==> src/rtl/ram_arb_pkg.sv <==
// Shared types and constants for the two-requester RAM arbiter.
package ram_arb_pkg;

  // Access sequencer states: wait for a grant, drive the RAM, return the response.
  typedef enum logic [1:0] {
    IDLE   = 2'd0,
    ACCESS = 2'd1,
    RESP   = 2'd2
  } state_t;

  // Requester ids, also used as the last-served pointer value.
  localparam logic M0 = 1'b0;
  localparam logic M1 = 1'b1;

  // One requester's command as seen on its port group.
  typedef struct packed {
    logic        we;
    logic [3:0]  be;
    logic [31:0] addr;
    logic [31:0] wdata;
  } req_t;

  // Word index (addr[30:2]) inside a RAM of the given depth.
  function automatic logic word_in_range(input logic [28:0] word_idx,
                                         input int unsigned words);
    return {3'b000, word_idx} < words;
  endfunction

endpackage

==> src/rtl/rr_arb2.sv <==
// Two-way round-robin grant: a lone request wins; on a tie the requester
// that was not served last wins. Purely combinational.
module rr_arb2
  import ram_arb_pkg::*;
(
  input  logic [1:0] req,
  input  logic       last,
  output logic [1:0] grant
);

  // Grant selection from the request pair and the last-served pointer.
  always_comb begin
    // NOTE: every combinational output gets a default first so no path can infer a latch.
    grant = 2'b00;
    case (req)
      2'b01:   grant = 2'b01;
      2'b10:   grant = 2'b10;
      2'b11:   grant = (last == M0) ? 2'b10 : 2'b01;
      default: grant = 2'b00;
    endcase
  end

endmodule

==> src/rtl/ram_arbiter.sv <==
// Two-requester front end for a single-port 32-bit RAM. One access at a time:
// accept in IDLE, drive the RAM for one ACCESS cycle, strobe the owner's
// response in RESP. Fixed latency 2, one access per 3 cycles.
module ram_arbiter
  import ram_arb_pkg::*;
#(
  parameter int WORDS = 32
) (
  input  logic        clk,
  input  logic        rst_n,
  input  logic        m0_valid,
  output logic        m0_ready,
  input  logic        m0_we,
  input  logic [3:0]  m0_be,
  input  logic [31:0] m0_addr,
  input  logic [31:0] m0_wdata,
  output logic        m0_rsp,
  output logic        m0_err,
  input  logic        m1_valid,
  output logic        m1_ready,
  input  logic        m1_we,
  input  logic [3:0]  m1_be,
  input  logic [31:0] m1_addr,
  input  logic [31:0] m1_wdata,
  output logic        m1_rsp,
  output logic        m1_err,
  output logic [31:0] rsp_rdata,
  output logic        ram_r,
  output logic [3:0]  ram_w,
  output logic [31:0] ram_in,
  output logic [31:0] ram_addr,
  input  logic [31:0] ram_out
);

  state_t      r_state;
  state_t      w_state_nxt;
  logic        r_last;
  logic        r_owner;
  logic        r_we;
  logic [3:0]  r_be;
  logic        r_err;
  logic [31:0] r_ram_addr;
  logic [31:0] r_ram_in;
  logic [31:0] r_rsp_rdata;

  logic [1:0]  w_grant;
  logic        w_accept;
  logic        w_sel_owner;
  req_t        w_sel;
  logic        w_sel_oor;
  logic        w_drive;

  rr_arb2 u_rr_arb2 (
    .req   ({m1_valid, m0_valid}),
    .last  (r_last),
    .grant (w_grant)
  );

  // A handshake happens only in IDLE; the arbiter already gates grant by valid.
  assign w_accept    = (r_state == IDLE) && (w_grant != 2'b00);
  assign w_sel_owner = w_grant[1] ? M1 : M0;
  assign w_sel_oor   = !word_in_range(w_sel.addr[30:2], WORDS);

  // Route the granted requester's command to the capture registers.
  always_comb begin
    w_sel = '{we: m0_we, be: m0_be, addr: m0_addr, wdata: m0_wdata};
    if (w_grant[1]) begin
      w_sel = '{we: m1_we, be: m1_be, addr: m1_addr, wdata: m1_wdata};
    end
  end

  // Ready is forced low while reset is held, even though the state is already IDLE.
  assign m0_ready = rst_n && (r_state == IDLE) && w_grant[0];
  assign m1_ready = rst_n && (r_state == IDLE) && w_grant[1];

  // State register.
  always_ff @(posedge clk or negedge rst_n) begin
    // NOTE: clocked state uses non-blocking assignments so every flop samples pre-edge values.
    if (!rst_n) begin
      r_state <= IDLE;
    end else begin
      r_state <= w_state_nxt;
    end
  end

  // Next state: IDLE waits for an accept, the other two states last one cycle each.
  always_comb begin
    w_state_nxt = r_state;
    case (r_state)
      IDLE:    if (w_accept) w_state_nxt = ACCESS;
      ACCESS:  w_state_nxt = RESP;
      RESP:    w_state_nxt = IDLE;
      default: w_state_nxt = IDLE;
    endcase
  end

  // Capture the granted command and advance the round-robin pointer on accept.
  // The RAM address/data registers move only for in-range requests so the RAM
  // pins keep their previous values when an out-of-range request is served.
  always_ff @(posedge clk or negedge rst_n) begin
    if (!rst_n) begin
      r_last     <= M1;
      r_owner    <= M0;
      r_we       <= 1'b0;
      r_be       <= 4'b0;
      r_err      <= 1'b0;
      r_ram_addr <= '0;
      r_ram_in   <= '0;
    end else if (w_accept) begin
      r_last  <= w_sel_owner;
      r_owner <= w_sel_owner;
      r_we    <= w_sel.we;
      r_be    <= w_sel.be;
      r_err   <= w_sel_oor;
      if (!w_sel_oor) begin
        r_ram_addr <= w_sel.addr;
        r_ram_in   <= w_sel.wdata;
      end
    end
  end

  // RAM strobes are live only during ACCESS of an in-range request; the write
  // itself lands on the RAM's falling edge inside that cycle.
  assign w_drive  = (r_state == ACCESS) && !r_err;
  assign ram_r    = w_drive && !r_we;
  assign ram_w    = (w_drive && r_we) ? r_be : 4'b0;
  assign ram_addr = r_ram_addr;
  assign ram_in   = r_ram_in;

  // Response data: RAM output for in-range reads, zero for writes and errors.
  always_ff @(posedge clk or negedge rst_n) begin
    if (!rst_n) begin
      r_rsp_rdata <= '0;
    end else if (r_state == ACCESS) begin
      r_rsp_rdata <= (!r_err && !r_we) ? ram_out : 32'h0;
    end
  end

  assign rsp_rdata = r_rsp_rdata;
  assign m0_rsp    = (r_state == RESP) && (r_owner == M0);
  assign m1_rsp    = (r_state == RESP) && (r_owner == M1);
  assign m0_err    = m0_rsp && r_err;
  assign m1_err    = m1_rsp && r_err;

endmodule

==> config.mk <==
export PLATFORM = asap7
export DESIGN_NAME = ram_arbiter
export DESIGN_NICKNAME = d
export VERILOG_FILES = /design/src/rtl/ram_arb_pkg.sv /design/src/rtl/rr_arb2.sv /design/src/rtl/ram_arbiter.sv
export SDC_FILE = /design/constraint.sdc
export NUM_CORES = 1
export LEC_CHECK = 0
export BUFFER_PORTS_ARGS = -buffer_cell BUFx3_ASAP7_75t_R
export CAP_MARGIN = 10
export CORE_ASPECT_RATIO = 0.8
export CORE_UTILIZATION = 49
export CORNER = TC
export DETAILED_ROUTE_END_ITERATION = 16
export GPL_TIMING_DRIVEN = 1
export PLACE_DENSITY = 0.83
export SETUP_SLACK_MARGIN = 15.0
export SYNTH_ARGS = -nofsm -noshare
export SYNTH_HDL_FRONTEND = slang
export SYNTH_HIERARCHICAL = 1
export SYNTH_MINIMUM_KEEP_SIZE = 0
export SYNTH_SLANG_ARGS = --single-unit
==> constraint.sdc <==
# times in ps, capacitances in fF
create_clock -name clk -period 385 [get_ports clk]
set_clock_uncertainty 5 [all_clocks]
set_input_delay 77 -clock clk [delete_from_list [all_inputs] [get_ports clk]]
set_output_delay 77 -clock clk [all_outputs]
set_load 5 [all_outputs]
==> flow_summary_export.csv, run 1 <==
group,metric,value,unit
status,status,"completed",
drt,wire_per_inst,2.03,microns
global_route,grt_pass1_vias,6366,
global_route,grt_usage,11.8,%
clock_tree,cts-hold-fix-buffers,0,
drt,drc_errors,0,
layout,fin_nets,1086,
worst_setup_path,cp.required,444,ps
worst_setup_path,crit_path_max_fanout,19,
clock_tree,cts_tree,"done",
synthesis,synth-seq-cells,106,
placed_design,hpwl,1630,microns
drt,drtAntennaViolNets,0,
synthesis,syn_area,75.9,sq um
worst_setup_path,critPathArrivalTime,417,ps
placed_design,place_congestion,0.633,
synthesis,netlist-cell-type-count,25,
global_route,grt_busiest_layer,"M2",
die,row_count,40,
clock_tree,clock-sinks,106,
sta,clock.fmax,2800,MHz
synthesis,yosysWarnings,33,
sta,relSlewSlack,39.7,%
sta,slew_violations,0,
global_route,grt_max_degree,107,
power_and_ir_drop,leakage,99.6,nW
drt,vias_per_cell,6.47,
die,die_w,15.9,microns
layout,fillers,809,
worst_setup_path,end_kind,"register",
sta,min_period,357,ps
clock_tree,clk_latency,66,ps
die,die_area,209,sq um
synthesis,synth_cells,526,
clock_tree,cts_inserted_buffers,9,
min_path,min_path_type,"input pin to register",
clock_tree,cts_root_buf,"BUFx4",
job,drv_cap,0,
layout,area_delta_synth_final,44.0,%
global_route,m3_usage,21.6,%
layout,diodes,0,
clock_tree,clkTransAtPathRegs,31,ps
synthesis,yosysSeqAreaShare,52.9,%
placed_design,portBuffers,280,
global_route,overflow,0,
drt,vias,6450,
layout,fin_cells,997,
drt,drt_iter0_drc,188,
power_and_ir_drop,vdd_drop_max,2.93,mV
sta,setup_viol,0,
global_route,grt_pass1_wl,3160,microns
layout,multi_input_area,27.7,sq um
die,die_h,13.1,microns
sta,tightest_slew,193,ps
layout,drive_above_1_share,46.6,%
clock_tree,cts_max_level,3,
placed_design,dp.cells,976,
sta,hold_violations,0,
sta,fin_crit_sh,92.9,%
drt,routed_wl,2020,microns
die,coreArea,150,sq um
worst_setup_path,critPathKind,"register to register",
global_route,use_m2,25.9,%
synthesis,syn_area_per_cell,0.144,sq um
global_route,use_m4,4.73,%
die,num_io_pins,281,
clock_tree,cts_buffer_depth,2,
layout,utilization,73.0,%
sta,tns,0,ps
sta,rsz0062_at_grt,"false",
worst_setup_path,cp-start-kind,"register",
power_and_ir_drop,power_density,5720,nW/um^2
layout,regArea,40.2,sq um
die,initial_utilization,50.7,%
drt,drt-pass1-iter-count,4,
==> registers in the layout, indices dropped and copies added, names as in the netlist <==
signal / flops
r_be: 4
r_owner: 1
r_err: 1
r_last: 1
r_we: 1
r_state: 2
rsp_rdata: 32
ram_in: 32
ram_addr: 32
==> synth_stat cells <==
| cell type | n | area, sq um |
|---|---|---|
| BUFx12f | 2 | 0.525 |
| OR2x2 | 1 | 0.0875 |
| INVx1 | 110 | 4.81 |
| OR4x1 | 5 | 0.510 |
| OR5x1 | 7 | 0.816 |
| DFFASRHQNx1 | 106 | 40.2 |
| AO222x2 | 1 | 0.175 |
| NOR2x1 | 19 | 1.66 |
| BUFx2 | 24 | 1.75 |
| AND2x2 | 43 | 3.76 |
| BUFx6f | 5 | 0.729 |
| NAND3x2 | 1 | 0.292 |
| INVx2 | 2 | 0.117 |
| OAI21x1 | 3 | 0.350 |
| AO22x1 | 32 | 4.20 |
| AOI21x1 | 7 | 0.816 |
| BUFx3 | 1 | 0.0875 |
| AO21x1 | 40 | 3.50 |
| OA211x2 | 5 | 0.583 |
| OR3x1 | 44 | 3.85 |
| TIEHIx1 | 1 | 0.0437 |
| NOR2x2 | 10 | 1.46 |
| OA21x2 | 45 | 4.59 |
| AND3x1 | 5 | 0.437 |
| NAND2x1 | 7 | 0.612 |
==> metal layers <==
| metal | routed length [microns] | vias up |
|---|---|---|
| M6 | 0 | 0 |
| M5 | 180 | 0 |
| M3 | 903 | 572 |
| M4 | 285 | 203 |
| M7 | 0 | - |
| M2 | 649 | 3319 |
| M1 | - | 2356 |
==> kinds of logic after synthesis <==
| group | share of synthesized area, % |
|---|---|
| compound gates | 18.7 |
| buf+inv | 10.6 |
| flops | 52.9 |
| other cells | 0.0576 |
| simple gates | 17.8 |
==> final cells by class <==
| class | count | area share, % |
|---|---|---|
| clock inverter | 7 | 1.25 |
| inverter | 112 | 4.52 |
| timing repair buffer | 302 | 25.0 |
| sequential | 106 | 36.7 |
| clock buffer | 9 | 0.840 |
| tap | 80 | 2.13 |
| multi-input combinational | 275 | 25.3 |
| tie | 106 | 4.24 |
==> timing repair <==
action,in CTS,in global routing
cloned,0,0
resized for setup,0,3
setup endpoints to repair,4,35
setup buffers,1,4
pin swaps,0,1
==> placed cells by master (no fill, tap or decap), drive strengths merged, types with 3 or more instances in the layout <==
cell / Yosys / layout
AND2: 43 / 43
AND3: 5 / 5
AO21: 40 / 40
AO22: 32 / 32
AOI21: 7 / 7
BUF: 32 / 311
CKINVDC: 0 / 3
DFFASRHQN: 106 / 106
INV: 112 / 116
NAND2: 7 / 7
NOR2: 29 / 29
OA21: 45 / 45
OA211: 5 / 5
OAI21: 3 / 3
OR3: 44 / 44
OR4: 5 / 5
OR5: 7 / 7
TIEHI: 1 / 106
==> critical path, stage by stage (launching register included) <==
cell         delay [ps]
DFFASRHQNx1          73
INVx2                16
AOI21x1              14
BUFx6f               23
OR3x1                29
OR4x1                38
AO222x2              52
BUFx3                23
BUFx6f               22
OR3x1                34
OA21x2               19
==> report_power, final <==
part	switching (mW)	internal, mW	total [mW]
combinational	0.106	0.0996	0.205
sequential	0.0154	0.231	0.247
clock	0.118	0.0548	0.173
total	0.239	0.386	0.625
==> through the flow <==
stage	cell area [sq um]	hold WS (ps)	total power, mW	setup slack (ps)
after global placement	106	52.3	0.452	18.5
after detailed placement	106	52.3	0.454	11.5
after CTS	109	15.3	0.625	17.5
final	109	17.7	0.625	27.5
after floorplan	80.5	45.3	0.387	44.2
after global routing	109	12.4	0.648	19.5
==> final timing paths <==
kind / startpoint / endpoint / slack [ps] / cells past startpoint
hold reg to reg: ram_addr[16] / ram_addr[16] / 53 / 1
setup reg to reg: r_last / ram_in[23] / 28 / 10
setup / recovery: r_last / ram_in[23] / 28 / 10
max in group asynchronous: rst_n / r_last / 258 / 2
hold / removal: ram_out[5] / rsp_rdata[5] / 18 / 2
min in group asynchronous: rst_n / ram_in[28] / 36 / 2
Power figures use the tool's default switching activity.
==> run 2, diff against run 1 <==
- GPL_TIMING_DRIVEN: 1 -> 0
==> run 2 against run 1 <==
Combinational power is 14% higher; design area is 3.1% higher; highest routed layer unchanged; first-iteration DRC count decreased by 30%; register-to-register slack worse by 9.9 ps; critical path depth unchanged; via count grew 0.76%; clock power increased by 7%; power up 6.0%; non-clock buffer count is 32 higher; maximum frequency shrank 2.7%; largest power group unchanged; sequential share of layout area is 1.1 points lower.
==> flow_summary_export.csv, run 2 (synthesis results as in run 1) <==
group,metric,value,unit
worst_setup_path,path_buf_inv,4,
worst_setup_path,cp-start-kind,"register",
die,die_w,15.9,microns
clock_tree,cts_root_buf,"BUFx4",
die,die_h,13.1,microns
clock_tree,clkTransAtPathRegs,32,ps
layout,diodes,0,
global_route,overflow,0,
worst_setup_path,critPathArrivalTime,415,ps
drt,wire_per_inst,2.00,microns
global_route,grt_pass1_vias,6378,
worst_setup_path,worstPathCellList,"INVx1 -> AOI21x1 -> BUFx6f -> OR5x1 -> OA21x2 -> OR4x2 -> NOR2x2 -> BUFx6f -> BUFx12f -> OA21x2",
clock_tree,clk_latency,68,ps
job,drv_cap,0,
clock_tree,cts_inserted_buffers,9,
drt,drt-pass1-iter-count,4,
clock_tree,cts_buffer_depth,2,
die,die_area,209,sq um
min_path,min_path_type,"input pin to asynchronous set/reset pin",
drt,drt_iter0_drc,132,
power_and_ir_drop,power_density,5880,nW/um^2
worst_setup_path,critPathKind,"register to register",
die,row_count,40,
worst_setup_path,worst_path_largest_cell_delay,67,ps
sta,slew_violations,0,
layout,area_delta_synth_final,48.5,%
placed_design,hpwl,1680,microns
layout,final_common_cell,"BUFx3",
clock_tree,clock-sinks,106,
drt,drc_errors,0,
sta,relSlewSlack,76.7,%
clock_tree,cts_tree,"done",
power_and_ir_drop,p_sw,0.248,mW
worst_setup_path,ff2ff_setup_slack,18,ps
clock_tree,cts_max_level,3,
placed_design,dp.cells,994,
placed_design,place_area,108,sq um
layout,drive_above_1_share,48.7,%
global_route,grt_max_degree,38,
power_and_ir_drop,internal_power,0.415,mW
power_and_ir_drop,switching_share,37.4,%
die,initial_utilization,50.7,%
sta,min_period,367,ps
worst_setup_path,crit_path_max_fanout,10,
sta,tightest_slew,74.6,ps
power_and_ir_drop,seqPwrFrac,36.9,%
layout,final_cell_mix,"BUFx3, INVx1, DFFASRHQNx1, TIEHIx1, OA21x2",
die,num_io_pins,281,
layout,stdcell_area,113,sq um
power_and_ir_drop,vdd_drop_max,3.36,mV
placed_design,place_congestion,0.621,
worst_setup_path,cpMaxStageDelayCell,"DFFASRHQNx1",
sta,fin_crit_sh,95.4,%
power_and_ir_drop,leakage,107,nW
power_and_ir_drop,p_clk_share,27.9,%
worst_setup_path,cp.required,432,ps
sta,hold_violations,0,
die,coreArea,150,sq um
layout,fin_nets,1118,
drt,vias,6499,
worst_setup_path,end_kind,"register",
drt,drtAntennaViolNets,0,
drt,vias_per_cell,6.32,
sta,clock.fmax,2720,MHz
global_route,grt_usage,11.8,%
power_and_ir_drop,comb_power_share,35.2,%
placed_design,portBuffers,280,
drt,routed_wl,2060,microns
layout,fin_cells,1029,
worst_setup_path,crit_family,"simple AND/OR/NAND/NOR gates",
global_route,grt_pass1_wl,3150,microns
sta,rsz0062_at_grt,"true",
sta,whs,15.3,ps
status,status,"completed",
sta,setup_viol,0,
-- run 2: changes by cell type in the layout (fill, tap and decap cells not counted), moves of 2 or more --
cell	previous run	this run
INVx6	0	3
INVx4	2	0
CKINVDCx6p67	2	0
BUFx2	0	24
BUFx16f	0	3
BUFx12f	2	5
-- run 2: layer usage --
metal,routed length (microns),global-route usage [%],vias up
M4,334,6.11,193
M1,-,-,2419
M6,0,0,0
M2,636,25.2,3288
M3,896,21.3,599
M5,191,6.54,0
M7,0,0,-
-- run 2: worst register-to-register path, stage by stage (launching register included) --
cell	delay (ps)
DFFASRHQNx1	67
INVx1	19
AOI21x1	15
BUFx6f	22
OR5x1	46
OA21x2	23
OR4x2	58
NOR2x2	21
BUFx6f	27
BUFx12f	24
OA21x2	24
-- run 2: timing repair --
action	CTS	global route
hold endpoints to repair	2	0
setup buffers	6	9
pin swaps	2	5
hold buffers	1	0
gates cloned	1	3
setup endpoints to repair	31	43
gates resized for setup	4	12
-- run 2: path summary, 6_finish.rpt --
kind | cells after the start | start | end
max | 10 | r_last | ram_in[15]
min in group clk | 2 | ram_out[8] | rsp_rdata[8]
max reg2reg | 10 | r_last | ram_in[15]
min reg2reg | 1 | ram_addr[10] | ram_addr[10]
max in group asynchronous | 4 | rst_n | r_last
min | 2 | rst_n | ram_in[25]
-- run 2: area by class of cell --
class | count | area [sq um]
Tie cell | 106 | 4.64
Tap cell | 80 | 2.33
Clock inverter | 6 | 0.700
Inverter | 112 | 4.94
Sequential cell | 106 | 40.2
Timing Repair Buffer | 303 | 27.5
Clock buffer | 10 | 1.12
Multi-Input combinational cell | 275 | 27.9
Fill cell | 815 | 37.1
Buffer | 31 | 3.47
-- run 2: power by group through the flow --
stage | Sequential, mW | Combinational (mW) | Clock, mW
global route | 0.246 | 0.244 | 0.196
finish | 0.244 | 0.233 | 0.185
floorplan | 0.255 | 0.132 | 0
CTS | 0.244 | 0.221 | 0.187
detailed placement | 0.257 | 0.205 | 0
global placement | 0.256 | 0.199 | 0
-- run 2: metrics by stage --
stage | setup TNS (ps) | worst slack, ps | total power [mW] | util (%)
finish | 0 | 17.6 | 0.663 | 75.2
global route | 0 | 10.7 | 0.685 | 75.2
CTS | 0 | 17.0 | 0.652 | 74.0
detailed placement | -68.1 | -4.18 | 0.462 | 72.3
global placement | -1.73 | -1.73 | 0.455 | 71.6
floorplan | 0 | 44.2 | 0.387 | -
